$ cat config.mk
export PLATFORM = asap7
export DESIGN_NAME = vec_mul_ctrl_flat
export DESIGN_NICKNAME = d
export VERILOG_FILES = /design/src/rtl/vec_mul_ctrl_if.sv /design/src/rtl/vec_mul_ctrl.sv /design/src/flat_wrapper.sv
export SDC_FILE = /design/constraint.sdc
export NUM_CORES = 1
export LEC_CHECK = 0
export BUFFER_PORTS_ARGS = -buffer_cell BUFx2_ASAP7_75t_R
export CORE_MARGIN = 1
export CORE_UTILIZATION = 48
export CORNER = TC
export CTS_BUF_LIST = BUFx4_ASAP7_75t_R BUFx8_ASAP7_75t_R BUFx16f_ASAP7_75t_R
export CTS_CLUSTER_SIZE = 25
export DETAILED_ROUTE_END_ITERATION = 8
export GPL_ROUTABILITY_DRIVEN = 0
export HOLD_SLACK_MARGIN = 8.0
export PLACE_DENSITY = 0.67
export SLEW_MARGIN = 20
export SYNTH_ARGS = -nofsm -noshare
export SYNTH_HDL_FRONTEND = slang
export SYNTH_SLANG_ARGS = --single-unit
$ cat constraint.sdc
# times in ps, capacitances in fF
create_clock -name clk -period 290 [get_ports clk]
set_input_delay 58 -clock clk [delete_from_list [all_inputs] [get_ports clk]]
set_output_delay 58 -clock clk [all_outputs]
set_load 0.5 [all_outputs]
$ cat src/rtl/vec_mul_ctrl_if.sv
// vec_mul_ctrl_if: job handshake, weight-FIFO and datapath sequencing signals for vec_mul_ctrl.
// Optional abort input present when VEC_MUL_CTRL_ABORT_EN is defined.
`default_nettype none

interface vec_mul_ctrl_if #(
  parameter int ADDRESSSIZE = 10,
  parameter int MAX_VEC     = 8
);
  localparam int IDXW = (MAX_VEC > 1) ? $clog2(MAX_VEC) : 1;

  logic                   start;
  logic [ADDRESSSIZE-1:0] base_addr;
  logic [IDXW:0]          num_vec;
  logic                   fifo_empty;
  logic                   fifo_read_enable;
  logic                   weight_reload;
  logic [ADDRESSSIZE-1:0] sram_address;
  logic                   valid_address;
  logic [IDXW-1:0]        result_index;
  logic                   busy;
  logic                   end_;
`ifdef VEC_MUL_CTRL_ABORT_EN
  logic                   abort;

  modport master (
    input  start, base_addr, num_vec, fifo_empty, abort,
    output fifo_read_enable, weight_reload, sram_address, valid_address,
           result_index, busy, end_
  );
  modport slave (
    output start, base_addr, num_vec, fifo_empty, abort,
    input  fifo_read_enable, weight_reload, sram_address, valid_address,
           result_index, busy, end_
  );
`else
  modport master (
    input  start, base_addr, num_vec, fifo_empty,
    output fifo_read_enable, weight_reload, sram_address, valid_address,
           result_index, busy, end_
  );
  modport slave (
    output start, base_addr, num_vec, fifo_empty,
    input  fifo_read_enable, weight_reload, sram_address, valid_address,
           result_index, busy, end_
  );
`endif
endinterface

`default_nettype wire

$ cat src/rtl/vec_mul_ctrl.sv
// vec_mul_ctrl: weight pop/reload, UB address streaming and latency-tracked result strobes. Rev 1.0
// Optional VEC_MUL_CTRL_ABORT_EN adds a job abort input.
`default_nettype none

module vec_mul_ctrl #(
  parameter int ADDRESSSIZE  = 10,
  parameter int MAX_VEC      = 8,
  parameter int PIPE_LATENCY = 9
) (
  input  wire           clk,
  input  wire           rstn,
  vec_mul_ctrl_if.master bus
);
  localparam int IDXW = (MAX_VEC > 1) ? $clog2(MAX_VEC) : 1;
  localparam int NVW  = IDXW + 1;
  localparam logic [NVW-1:0] MAX_NV = NVW'(MAX_VEC);

  typedef enum logic [2:0] {
    IDLE    = 3'd0,
    WAIT_W  = 3'd1,
    WPOP    = 3'd2,
    WRELOAD = 3'd3,
    STREAM  = 3'd4,
    DRAIN   = 3'd5,
    DONE    = 3'd6
  } state_t;

  state_t                  state, state_nx;
  logic [ADDRESSSIZE-1:0]  base_q;
  logic [ADDRESSSIZE-1:0]  addr_q;
  logic [NVW-1:0]          nvec_q;
  logic [NVW-1:0]          cnt;
  logic [PIPE_LATENCY-1:0] pipe_sr;
  logic [PIPE_LATENCY-1:0] pipe_sr_shl;
  logic [IDXW-1:0]         idx;
  logic                    start_ok;
  logic                    last_issue;
  logic                    issue;
  logic                    drain_done;
  logic                    abort_req;
  logic                    valid;

`ifdef VEC_MUL_CTRL_ABORT_EN
  assign abort_req = bus.abort && (state != IDLE);
`else
  assign abort_req = 1'b0;
`endif

  assign start_ok    = bus.start && (bus.num_vec != '0) && (bus.num_vec <= MAX_NV);
  assign last_issue  = (cnt == nvec_q - 1'b1);
  assign issue       = (state == STREAM);
  assign valid       = pipe_sr[PIPE_LATENCY-1];
  // Only the oldest entry left means the final strobe is on the output this cycle.
  assign pipe_sr_shl = pipe_sr << 1;
  assign drain_done  = (pipe_sr_shl == '0);

  always_ff @(posedge clk or negedge rstn) begin
    if (!rstn) begin
      state <= IDLE;
    end else begin
      state <= state_nx;
    end
  end

  always_comb begin
    state_nx             = state;
    bus.fifo_read_enable = 1'b0;
    bus.weight_reload    = 1'b0;
    bus.busy             = 1'b1;
    bus.end_             = 1'b0;
    case (state)
      IDLE: begin
        bus.busy = 1'b0;
        if (start_ok) state_nx = bus.fifo_empty ? WAIT_W : WPOP;
      end
      WAIT_W:  if (!bus.fifo_empty) state_nx = WPOP;
      WPOP: begin
        bus.fifo_read_enable = 1'b1;
        state_nx             = WRELOAD;
      end
      WRELOAD: begin
        bus.weight_reload = 1'b1;
        state_nx          = STREAM;
      end
      STREAM:  if (last_issue) state_nx = DRAIN;
      DRAIN:   if (drain_done) state_nx = DONE;
      DONE: begin
        bus.end_ = 1'b1;
        state_nx = IDLE;
      end
      default: state_nx = IDLE;
    endcase
    if (abort_req) state_nx = IDLE;
  end

  always_ff @(posedge clk or negedge rstn) begin
    if (!rstn) begin
      base_q  <= '0;
      nvec_q  <= '0;
      addr_q  <= '0;
      cnt     <= '0;
      pipe_sr <= '0;
      idx     <= '0;
    end else begin
      if (state == IDLE && start_ok) begin
        base_q <= bus.base_addr;
        nvec_q <= bus.num_vec;
      end
      if (state == WRELOAD) begin
        addr_q <= base_q;
        cnt    <= '0;
      end else if (issue) begin
        cnt <= cnt + 1'b1;
        if (!last_issue) addr_q <= addr_q + 1'b1;
      end
      if (abort_req) begin
        pipe_sr <= '0;
      end else begin
        pipe_sr <= pipe_sr_shl | PIPE_LATENCY'(issue);
      end
      if (state == IDLE && start_ok) begin
        idx <= '0;
      end else if (valid) begin
        idx <= idx + 1'b1;
      end
    end
  end

  assign bus.sram_address  = addr_q;
  assign bus.valid_address = valid;
  assign bus.result_index  = idx;

endmodule

`default_nettype wire

$ cat src/flat_wrapper.sv
// flat-port wrapper written by rule: the top's interface ports become plain ports
module vec_mul_ctrl_flat 
#(
  parameter int ADDRESSSIZE  = 10,
  parameter int MAX_VEC      = 8,
  parameter int PIPE_LATENCY = 9
)
  (clk, rstn, bus_start, bus_base_addr, bus_num_vec, bus_fifo_empty, bus_fifo_read_enable, bus_weight_reload, bus_sram_address, bus_valid_address, bus_result_index, bus_busy, bus_end_);
  vec_mul_ctrl_if #(.ADDRESSSIZE(ADDRESSSIZE), .MAX_VEC(MAX_VEC)) bus_i ();
  input  wire clk;
  input  wire rstn;
  input wire logic [$bits(bus_i.start)-1:0] bus_start;
  input wire logic [$bits(bus_i.base_addr)-1:0] bus_base_addr;
  input wire logic [$bits(bus_i.num_vec)-1:0] bus_num_vec;
  input wire logic [$bits(bus_i.fifo_empty)-1:0] bus_fifo_empty;
  output wire logic [$bits(bus_i.fifo_read_enable)-1:0] bus_fifo_read_enable;
  output wire logic [$bits(bus_i.weight_reload)-1:0] bus_weight_reload;
  output wire logic [$bits(bus_i.sram_address)-1:0] bus_sram_address;
  output wire logic [$bits(bus_i.valid_address)-1:0] bus_valid_address;
  output wire logic [$bits(bus_i.result_index)-1:0] bus_result_index;
  output wire logic [$bits(bus_i.busy)-1:0] bus_busy;
  output wire logic [$bits(bus_i.end_)-1:0] bus_end_;
  assign bus_i.start = bus_start;
  assign bus_i.base_addr = bus_base_addr;
  assign bus_i.num_vec = bus_num_vec;
  assign bus_i.fifo_empty = bus_fifo_empty;
  assign bus_fifo_read_enable = bus_i.fifo_read_enable;
  assign bus_weight_reload = bus_i.weight_reload;
  assign bus_sram_address = bus_i.sram_address;
  assign bus_valid_address = bus_i.valid_address;
  assign bus_result_index = bus_i.result_index;
  assign bus_busy = bus_i.busy;
  assign bus_end_ = bus_i.end_;
  vec_mul_ctrl #(.ADDRESSSIZE(ADDRESSSIZE), .MAX_VEC(MAX_VEC), .PIPE_LATENCY(PIPE_LATENCY)) u_core (.clk(clk), .rstn(rstn), .bus(bus_i));
endmodule
==> Yosys cells after proc, flatten, opt, wreduce, memory -nomap -nowiden <==
Index checks and enable logic that the tools add are counted.
{ "word_totals": {"regBits": 43, "in_bits": 18, "out_inout_bits": 18, "word_cells": 52} }
{ "op_classes": {"addsub": 4, "order_cmp": 1, "n_eq_ne": 12, "muxes": 17, "bitwise": 1, "n_reduce_logical": 10} }
{ "op_table": {"columns": ["op", "count"], "rows": [
  ["2-to-1 mux 10 bit", 3],
  ["2-to-1 mux 3 bit", 6],
  ["one-hot mux 3 bit (6 select lines)", 1],
  ["adder 10 x 1 -> 10 bit (second input constant)", 1],
  ["== test 3 bit (second input constant)", 3],
  ["logical NOT 9 bit", 1],
  ["OR 9 x 1 -> 9 bit", 1],
  ["2-to-1 mux 4 bit", 2],
  ["== test 3 x 2 -> 1 bit (second input constant)", 2],
  ["inequality test 2 x 1 -> 1 bit (second input constant)", 3],
  ["adder 4 x 1 -> 4 bit (second input constant)", 1],
  ["== test 4 bit", 1],
  ["less-or-equal comparator 4 bit (second input constant)", 1],
  ["2-to-1 mux 1 bit", 4],
  ["inequality test 2 bit (second input constant)", 2],
  ["AND reduction 4 bit", 1],
  ["nonzero test 2 bit", 2],
  ["nonzero test 4 bit", 1],
  ["subtractor 4 x 1 -> 4 bit (second input constant)", 1],
  ["adder 3 x 1 -> 3 bit (second input constant)", 1],
  ["== test 3 x 1 -> 1 bit (second input constant)", 1],
  ["logical AND 1 bit", 3],
  ["logical NOT 3 bit", 1],
  ["2-to-1 mux 2 bit", 1],
  ["AND reduction 2 bit", 1]
]} }

==> Logic depth before layout (Yosys ltp) <==
Gate-level depths: netlist of the first run.
{ "depth": {"word_depth": 5, "ltp_mapped": 8, "depth_no_buf": 6} }

==> Worst setup path after synthesis of the first run <==
Ideal clock, no wire load.
{ "synth_timing": {"kind": "reg2reg", "startpoint": "register u_core.cnt[1]", "endpoint": "register u_core.addr_q[4] (netlist: u_core.bus.sram_address[4])", "t_arrival_ps": 244.0, "required_time_ps": 262.8, "slack_ps": 18.8, "stages_incl_launch_ff": 6, "period_less_slack_ps": 271.2, "cell_sequence": "DFFASRHQNx1 XNOR2x1 NAND3x1 AOI211x1 OR4x1 AOI221x1"} }
{ "synth_via": {"elab_chain_cells": 3} }
{ "synth_rtl": {"columns": ["item", "line_no", "rtl"], "rows": [
  ["start, declared", "vec_mul_ctrl.sv:32", "logic [NVW-1:0] cnt;"],
  ["start signal, assigned", "vec_mul_ctrl.sv:113", "cnt <= cnt + 1'b1;"],
  ["== test 4 bit", "vec_mul_ctrl.sv:50", "assign last_issue = (cnt == nvec_q - 1'b1);"],
  ["inequality test 2 bit (no source line)", null, null],
  ["AND reduction 2 bit (no source line)", null, null],
  ["end signal, assigned", "vec_mul_ctrl.sv:110", "addr_q <= base_q;"],
  ["end signal, assigned", "vec_mul_ctrl.sv:114", "if (!last_issue) addr_q <= addr_q + 1'b1;"],
  ["end, declared", "vec_mul_ctrl.sv:30", "logic [ADDRESSSIZE-1:0] addr_q;"]
]} }
No other way between the ends.
A chain may end at the register's enable or synchronous reset.

==> Final worst setup path of the first run <==
{ "layout_timing": {"startpoint": "register u_core.state[2]", "endpoint": "output bus_busy"} }
{ "layout_via": {"elab_chain_cells": 2} }
{ "layout_rtl": {"columns": ["item", "line_no", "rtl"], "rows": [
  ["start, declared", "vec_mul_ctrl.sv:28", "state_t state, state_nx;"],
  ["start signal, assigned", "vec_mul_ctrl.sv:61", "state <= state_nx;"],
  ["logical NOT 3 bit", "vec_mul_ctrl.sv:71", "case (state)"],
  ["2-to-1 mux 1 bit", "vec_mul_ctrl.sv:71", null],
  ["end, declared", "flat_wrapper.sv:21", "output wire logic [$bits(bus_i.busy)-1:0] bus_busy;"]
]} }
No other way between the ends.

==> results of run 1 <==
-- power by group through the flow --
stage          Combinational, mW  Sequential [mW]  Clock (mW)
2_1_floorplan              0.354            0.326           0
3_3_place_gp               0.422            0.341           0
3_5_place_dp               0.425            0.342           0
4_1_cts                    0.438            0.334      0.0983
5_1_grt                    0.466            0.339       0.102
6_report                   0.442            0.333      0.0967
-- worst max path at each step --
stage	from	to	slack [ps]	cells after the start
5_1_grt	u_core.state[2]	bus_busy	2	4
6_report	u_core.state[2]	bus_busy	8	4
3_3_place_gp	u_core.cnt[1]	u_core.bus.sram_address[9]	8	6
4_1_cts	u_core.nvec_q[1]	u_core.bus.sram_address[9]	1	6
2_1_floorplan	u_core.cnt[1]	u_core.bus.sram_address[4]	19	5
3_5_place_dp	u_core.cnt[1]	u_core.bus.sram_address[9]	7	6
-- cell type report --
class | instances | area share
tap | 60 | 0.0430
sequential | 43 | 0.401
clock buffer | 5 | 0.0125
inverter | 34 | 0.0384
timing repair buffer | 49 | 0.0957
tie | 43 | 0.0463
clock inverter | 3 | 0.00574
multi-input combinational | 138 | 0.357
-- state kept, by name (all words and copies together) (netlist names) --
| register | cells |
|---|---|
| u_core.bus.result_index | 3 |
| u_core.cnt | 4 |
| u_core.state | 3 |
| u_core.pipe_sr | 9 |
| u_core.base_q | 10 |
| u_core.nvec_q | 4 |
| u_core.bus.sram_address | 10 |
-- through the flow --
stage                     area [um2]  setup slack, ps  utilization  hold slack, ps
after CTS                       40.5             1.47        0.605            16.3
final                           40.7             7.76        0.608            17.0
after global placement          39.5             7.67        0.590            52.3
after detailed placement        39.5             6.71        0.590            52.4
after global routing            40.7             2.22        0.608            16.2
after floorplan                 35.1             18.8            -            36.8
-- worst reg2reg max path: stages, from the launching register on --
cell	delay, ps
DFFASRHQNx1	83
XNOR2x1	34
OR3x1	37
AOI211x1	20
BUFx6f	23
BUFx3	19
AND3x1	24
OR3x1	16
-- cells in the final DEF (no fill, tap or decap), types with 4 or more instances in the layout --
| cell | n |
|---|---|
| XNOR2x2 | 7 |
| NAND2x1 | 7 |
| BUFx2 | 35 |
| BUFx3 | 12 |
| NOR2x1 | 14 |
| TIEHIx1 | 43 |
| OR2x2 | 4 |
| AND2x2 | 11 |
| AO21x1 | 24 |
| AND3x1 | 13 |
| OR3x1 | 17 |
| BUFx4 | 5 |
| OA21x2 | 4 |
| DFFASRHQNx1 | 43 |
| INVx1 | 30 |
| OAI22x1 | 4 |
-- kinds of logic after synthesis --
| logic type | Yosys count |
|---|---|
| other cells | 1 |
| xor+xnor | 10 |
| flops | 43 |
| buf+inv | 43 |
| compound gates | 48 |
| simple gates | 80 |
-- per-layer routing --
| metal | GRT usage | wire length (um) |
|---|---|---|
| M7 | 0 | 0 |
| M6 | 0 | 0 |
| M5 | 0.0191 | 16 |
| M4 | 0.0277 | 52 |
| M3 | 0.143 | 295 |
| M2 | 0.160 | 241 |
-- repair_timing --
action	4_1_cts	5_1_grt
gates resized for setup	0	1
setup buffers	3	1
setup endpoints to repair	1	4
==> impl_metrics.ini, run 1 <==
[grt]
grt_pass1_wl_um = 1010
overflow = 0
grtUsageTotal = 0.0716
grt_max_degree = 44
first_global_vias = 2179

[synthesis]
ys_seq_area_frac = 0.489
synth_top_flop_cell = DFFASRHQNx1
ys_types = 38
synth_most_common_cell = DFFASRHQNx1
synth_compound_area_frac = 0.165
ys_top_cells_by_area = DFFASRHQNx1, AO21x1, OR3x1, INVx1, AND3x1
async_flop_share = 1.00
synth_commonest_cells = DFFASRHQNx1, INVx1, AO21x1
synth_area_um2 = 33.3
synth_xor_area_frac = 0.0486
avgSynthCellArea_um2 = 0.148
synth_comb_area_leader = simple AND/OR/NAND/NOR gates
yosys.area_share.simple = 0.222
syn-instance-count = 225
yosys_warnings = 1
synth_seq_cells = 43
yosysTopAreaCell = DFFASRHQNx1
synthAdderAreaFrac = 0
synth_top_area_frac = 0.489

[floorplan]
placementRows = 30
io_pins = 36
die_w_um = 10.3
die_h_um = 10.3
core_um2 = 66.9
dieArea_um2 = 107
initial_utilization = 0.498

[job]
max_cap_viol_count = 0

[finish]
stdcell_count = 375
diodes = 0
nNetsFinal = 332
layout-drive-gt1-share = 0.311
n_fill_cell = 404
ff_latch_area_um2 = 16.3
syn_to_final_growth_pct = 22.1
multi_input_area_um2 = 14.5

[routing]
via_count = 2324
drc = 0
wl_per_cell_um = 1.62
drtAntennaViolNets = 0
wl_um = 606
first_pass_iters = 3
drtIter0Drc = 38
drt-vias-per-instance = 6.20

[clock_tree]
cts_hold_buf = 0
cts_inserted_buffers = 5
cts_sinks = 43
cts_root_buf = BUFx4
h-tree-depth = 2
clkLatencyLatePin_ps = 57
clk_path_buf_depth = 2
cts_tree = done
cts.clk_slew.worst_paths_ps = 27

[min_path]
whs_path_depth = 2
hold-path-endpoint = u_core.base_q[7]
hp-class = input pin to flop
hold_start = bus_base_addr[7]

[critical_path]
regToRegStartpoint = u_core.cnt[1]
critical_path.max_stage_delay_ps = 68
cp_top_family = flip-flops
cp-start-kind = flop
path_class = flop to output pin
reg2reg_depth = 7
cp.required_ps = 232
end_kind = output pin
cp_cell_sequence = BUFx3 > AND3x2 > INVx1 > BUFx2
crit_buf_inv = 3
cp_data_arrival_time_ps = 224
worstReg2RegEnd = u_core.bus.sram_address[9]
slowest_stage = DFFASRHQNx1
rrSetupSlack_ps = 19
path_max_fanout = 7

[pwr]
switching_share = 0.379
combPwrFrac = 0.507
seq_power_share = 0.382
p_clk_frac = 0.111
p_leak_nw = 26.6
cellPowerDensity_mw_per_mm2 = 21400
peakVddDrop_mv = 4.14
power_mw = 0.872
p_int_mw = 0.541
p_switching_mw = 0.330

[sta]
setup_violations = 0
post-route-period-util = 0.973
report.final.slew_viol_count = 0
fin_skew_ps = 3.82
fin_crit_ps = 282
slew_headroom = 0.407
final.setup.tns_ps = 0
worst_pin_slew_ps = 190
rsz0062_at_grt = false
fmax_mhz = 3540
hold_viol = 0

[run_status]
status = complete, no violations

[placed_design]
dp_hpwl_um = 459
dp_cells = 363
io_buffers = 35
(Power assumes the default switching activity.)
==> inputs of run 2 (changes only) <==
--- a/config.mk
+++ b/config.mk
@@ -5,6 +5,7 @@
 export SDC_FILE = /design/constraint.sdc
 export NUM_CORES = 1
 export LEC_CHECK = 0
+export ABC_AREA = 1
 export BUFFER_PORTS_ARGS = -buffer_cell BUFx2_ASAP7_75t_R
 export CORE_MARGIN = 1
 export CORE_UTILIZATION = 48
@@ -14,7 +15,7 @@
 export DETAILED_ROUTE_END_ITERATION = 8
 export GPL_ROUTABILITY_DRIVEN = 0
 export HOLD_SLACK_MARGIN = 8.0
-export PLACE_DENSITY = 0.67
+export PLACE_DENSITY = 0.69
 export SLEW_MARGIN = 20
 export SYNTH_ARGS = -nofsm -noshare
 export SYNTH_HDL_FRONTEND = slang
==> run 2 against run 1 <==
Net effect:
- synthesized cell count up 19%
- flip-flop and latch count unchanged
- sequential share of layout area down 4.7 points
- critical path type unchanged
==> impl_metrics.ini, run 2 <==
[synthesis]
ys_types = 31
synth_top_area_frac = 0.425
yosysTopAreaCell = DFFASRHQNx1
synth_area_um2 = 38.4
ys_top_cells_by_area = DFFASRHQNx1, NAND2x1, OAI21x1, NOR2x1, NAND3x1
avgSynthCellArea_um2 = 0.143
synth_seq_cells = 43
synth_commonest_cells = DFFASRHQNx1, NAND2x1, INVx1
synth_top_flop_cell = DFFASRHQNx1
syn-instance-count = 268
ys_seq_area_frac = 0.425
async_flop_share = 1.00
yosys_warnings = 1
synth_most_common_cell = DFFASRHQNx1

[critical_path]
crit_buf_inv = 3
critical_path.max_stage_delay_ps = 68
cp.required_ps = 232
slowest_stage = DFFASRHQNx1
reg2reg_depth = 10
path_class = flop to output pin
worstReg2RegEnd = u_core.bus.sram_address[9]
cp_data_arrival_time_ps = 221
end_kind = output pin
cp_top_family = flip-flops
regToRegStartpoint = u_core.nvec_q[0]
cp_cell_sequence = BUFx3 > NAND2x2 > NOR2x1 > INVx2 > BUFx2
path_max_fanout = 3
cp-start-kind = flop
rrSetupSlack_ps = 18

[placed_design]
post-place-ws_ps = 6.73
dp_hpwl_um = 451
io_buffers = 35
dp_cells = 407

[pwr]
p_leak_nw = 31.9
p_int_mw = 0.553
p_switching_mw = 0.403
combPwrFrac = 0.561
peakVddDrop_mv = 4.76
p_clk_frac = 0.096
cellPowerDensity_mw_per_mm2 = 20800
switching_share = 0.422
power_mw = 0.956
seq_power_share = 0.343

[run_status]
status = complete, no violations

[sta]
post-route-period-util = 0.964
worst_slack_ps = 10.5
hold_ws_ps = 19.8
setup_violations = 0
slew_headroom = 0.415
fmax_mhz = 3580
worst_pin_slew_ps = 187
fin_crit_ps = 279
final.setup.tns_ps = 0
fin_skew_ps = 3.90
hold_viol = 0
rsz0062_at_grt = false
report.final.slew_viol_count = 0

[clock_tree]
cts_root_buf = BUFx4
cts_sinks = 43
cts.clk_slew.worst_paths_ps = 26
clk_path_buf_depth = 2
clkLatencyLatePin_ps = 57
cts_inserted_buffers = 5
h-tree-depth = 2
cts_tree = done
cts_hold_buf = 0

[floorplan]
core_um2 = 77.0
placementRows = 32
die_w_um = 10.9
io_pins = 36
initial_utilization = 0.499
dieArea_um2 = 120
die_h_um = 10.9

[finish]
diodes = 0
layout_common_cells = DFFASRHQNx1, TIEHIx1, NAND2x1, BUFx2, INVx1
nNetsFinal = 377
layout-drive-gt1-share = 0.328
stdcell_count = 424
syn_to_final_growth_pct = 19.9

[grt]
first_global_vias = 2382
grt_max_degree = 44
grtUsageTotal = 0.0643
grt_pass1_wl_um = 1020
overflow = 0

[min_path]
hold_start = bus_base_addr[8]
hold-path-endpoint = u_core.base_q[8]
hp-class = input pin to flop
whs_path_depth = 2

[routing]
wl_um = 599
wl_per_cell_um = 1.41
first_pass_iters = 2
drt-vias-per-instance = 5.70
drc = 0
via_count = 2416
drtIter0Drc = 38
drtAntennaViolNets = 0

[job]
max_cap_viol_count = 0
-- run 2: cell type report --
type                    instances  area (um2)
clock buffers                   5       0.510
repair buffers                 54        4.51
fillers                       442        31.0
clock inverters                 3       0.175
well taps                      64        1.87
tie cells                      43        1.88
flip-flops and latches         43        16.3
multi-input cells             171        18.8
inverters                      41        1.97
-- run 2: worst max-delay path by stage --
| stage | from | end | slack [ps] | cells past startpoint |
|---|---|---|---|---|
| 6_report | u_core.state[0] | bus_busy | 11 | 5 |
| 5_1_grt | u_core.state[0] | bus_busy | 0.6 | 5 |
| 4_1_cts | u_core.state[0] | bus_weight_reload | -0.2 | 4 |
| 3_5_place_dp | u_core.nvec_q[1] | u_core.bus.sram_address[9] | 7 | 7 |
| 3_3_place_gp | u_core.nvec_q[1] | u_core.bus.sram_address[9] | 12 | 7 |
| 2_1_floorplan | u_core.nvec_q[0] | u_core.bus.sram_address[8] | 27 | 10 |
-- run 2: power by group through the flow --
stage	clock [mW]	sequential [mW]	combinational [mW]
after floorplan	0	0.331	0.441
after global placement	0	0.339	0.501
after detailed placement	0	0.340	0.506
after CTS	0.0924	0.334	0.518
after global routing	0.0971	0.334	0.565
final	0.0913	0.328	0.537
-- run 2: kinds of logic after synthesis --
logic type | synth area share
other cells | 0.00114
simple gates | 0.281
compound gates | 0.157
buf+inv | 0.0858
xor+xnor | 0.0509
flops | 0.425
-- run 2: metal layers --
| layer | vias up | track usage | wire length [um] |
|---|---|---|---|
| M1 | 972 | - | - |
| M2 | 1320 | 0.144 | 236 |
| M3 | 102 | 0.130 | 293 |
| M4 | 22 | 0.0226 | 51 |
| M5 | 0 | 0.0176 | 18 |
| M6 | 0 | 0 | 0 |
| M7 | - | 0 | 0 |
-- run 2: timing repair --
| item | 4_1_cts | 5_1_grt |
|---|---|---|
| endpoints found under the setup margin | 2 | 13 |
| pin swaps | 1 | 0 |
| resized for setup | 6 | 1 |
| setup buffers | 2 | 7 |
-- run 2: metrics by stage --
| stage | util | instance area [um2] |
|---|---|---|
| after detailed placement | 0.576 | 44.3 |
| after floorplan | - | 40.2 |
| after CTS | 0.589 | 45.3 |
| after global routing | 0.598 | 46.0 |
| final | 0.598 | 46.0 |
| after global placement | 0.576 | 44.3 |
==> inputs of run 3 (changes only) <==
--- a/config.mk
+++ b/config.mk
@@ -16,6 +16,7 @@
 export GPL_ROUTABILITY_DRIVEN = 0
 export HOLD_SLACK_MARGIN = 8.0
 export PLACE_DENSITY = 0.69
+export RECOVER_POWER = 100
 export SLEW_MARGIN = 20
 export SYNTH_ARGS = -nofsm -noshare
 export SYNTH_HDL_FRONTEND = slang
==> run 3 against run 2 <==
Net effect:
- via count increased by 0.12%
- count of clock-buffer cells in the layout is the same
- worst hold slack about the same
- global-route usage unchanged
- utilization down 0.095 points
- setup slack improved by 0.54 ps
==> impl_metrics.ini, run 3 (synthesized netlist as in run 2, its figures left out) <==
[critical_path]
crit_buf_inv = 3
cp_top_family = flip-flops
cp.required_ps = 232
slowest_stage = DFFASRHQNx1
path_max_fanout = 3
end_kind = output pin
cp-start-kind = flop
path_class = flop to output pin
critical_path.max_stage_delay_ps = 68
cp_cell_sequence = BUFx3 > NAND2x2 > NOR2x1 > INVx2 > BUFx2
cp_data_arrival_time_ps = 221

[routing]
drt-vias-per-instance = 5.71
drtIter0Drc = 38
wl_um = 599
wl_per_cell_um = 1.41
via_count = 2419
drc = 0
first_pass_iters = 2
drtAntennaViolNets = 0

[run_status]
status = complete, no violations

[clock_tree]
clk_path_buf_depth = 2
cts_hold_buf = 0
cts_sinks = 43
h-tree-depth = 2
cts_inserted_buffers = 5
clkLatencyLatePin_ps = 57
cts_tree = done
cts.clk_slew.worst_paths_ps = 26
cts_root_buf = BUFx4

[sta]
fmax_mhz = 3590
rsz0062_at_grt = false
hold_viol = 0
fin_skew_ps = 3.90
post-route-period-util = 0.962
report.final.slew_viol_count = 0
setup_violations = 0
hold_ws_ps = 19.8
worst_pin_slew_ps = 187
worst_slack_ps = 11.1
final.setup.tns_ps = 0
fin_crit_ps = 279
slew_headroom = 0.415

[finish]
utilization = 0.597
diodes = 0
syn_to_final_growth_pct = 19.7
stdcell_area_um2 = 46.0
nNetsFinal = 377
layout-drive-gt1-share = 0.322
layout_common_cells = DFFASRHQNx1, TIEHIx1, BUFx2
stdcell_count = 424

[pwr]
cellPowerDensity_mw_per_mm2 = 20800
p_leak_nw = 31.7
power_mw = 0.954
peakVddDrop_mv = 4.73

[placed_design]
dp_cells = 407
dpl-instance-area_um2 = 44.3
post-place-ws_ps = 6.73
dp_hpwl_um = 451
io_buffers = 35

[min_path]
hp-class = input pin to flop

[grt]
grtUsageTotal = 0.0643
overflow = 0
first_global_vias = 2382
grt_max_degree = 44
grt_pass1_wl_um = 1020

[job]
max_cap_viol_count = 0

[floorplan]
die_w_um = 10.9
die_h_um = 10.9
io_pins = 36
initial_utilization = 0.499
core_um2 = 77.0
dieArea_um2 = 120
placementRows = 32
[run 3: final cells by class]
type,count,area (um2)
flip-flops and latches,43,16.3
well taps,64,1.87
repair buffers,54,4.46
clock inverters,3,0.175
clock buffers,5,0.510
tie cells,43,1.88
fillers,445,31.0
multi-input cells,171,18.8
inverters,41,1.94
[run 3: final timing paths]
check                           cells after the start              start                          to  slack (ps)
worst max-delay path                                5    u_core.state[0]                    bus_busy          11
worst min-delay path                                2   bus_base_addr[8]            u_core.base_q[8]          20
worst max register to register                      7    u_core.state[0]  u_core.bus.result_index[0]          16
worst min register to register                      1  u_core.pipe_sr[7]           u_core.pipe_sr[8]          51
max in group asynchronous                           1               rstn           u_core.pipe_sr[8]         219
min in group asynchronous                           1               rstn             u_core.state[0]          32
[run 3: worst reg2reg max path: cells and delay by family (launching register included)]
family / cells / stage delay (ps)
flops: 1 / 68
simple gates: 4 / 98
buf+inv: 3 / 90
[run 3: repair_timing]
action                                  4_1_cts  5_1_grt
pin swaps                                     1        0
setup buffers                                 2        7
gates resized for setup                       6        1
endpoints found under the setup margin        2       13
[run 3: power by group]
part / total, mW / switching, mW / internal (mW) / leakage (nW)
registers: 0.328 / 0.0656 / 0.262 / 7.19
logic: 0.534 / 0.280 / 0.255 / 23.7
clock network: 0.0913 / 0.0573 / 0.0340 / 0.750
[run 3: routing by layer]
| metal | GRT usage | vias to the layer above | routed length, um |
|---|---|---|---|
| M5 | 0.0176 | 0 | 18 |
| M2 | 0.144 | 1323 | 236 |
| M4 | 0.0226 | 22 | 50 |
| M1 | - | 972 | - |
| M3 | 0.130 | 102 | 293 |
| M6 | 0 | 0 | 0 |
| M7 | 0 | - | 0 |
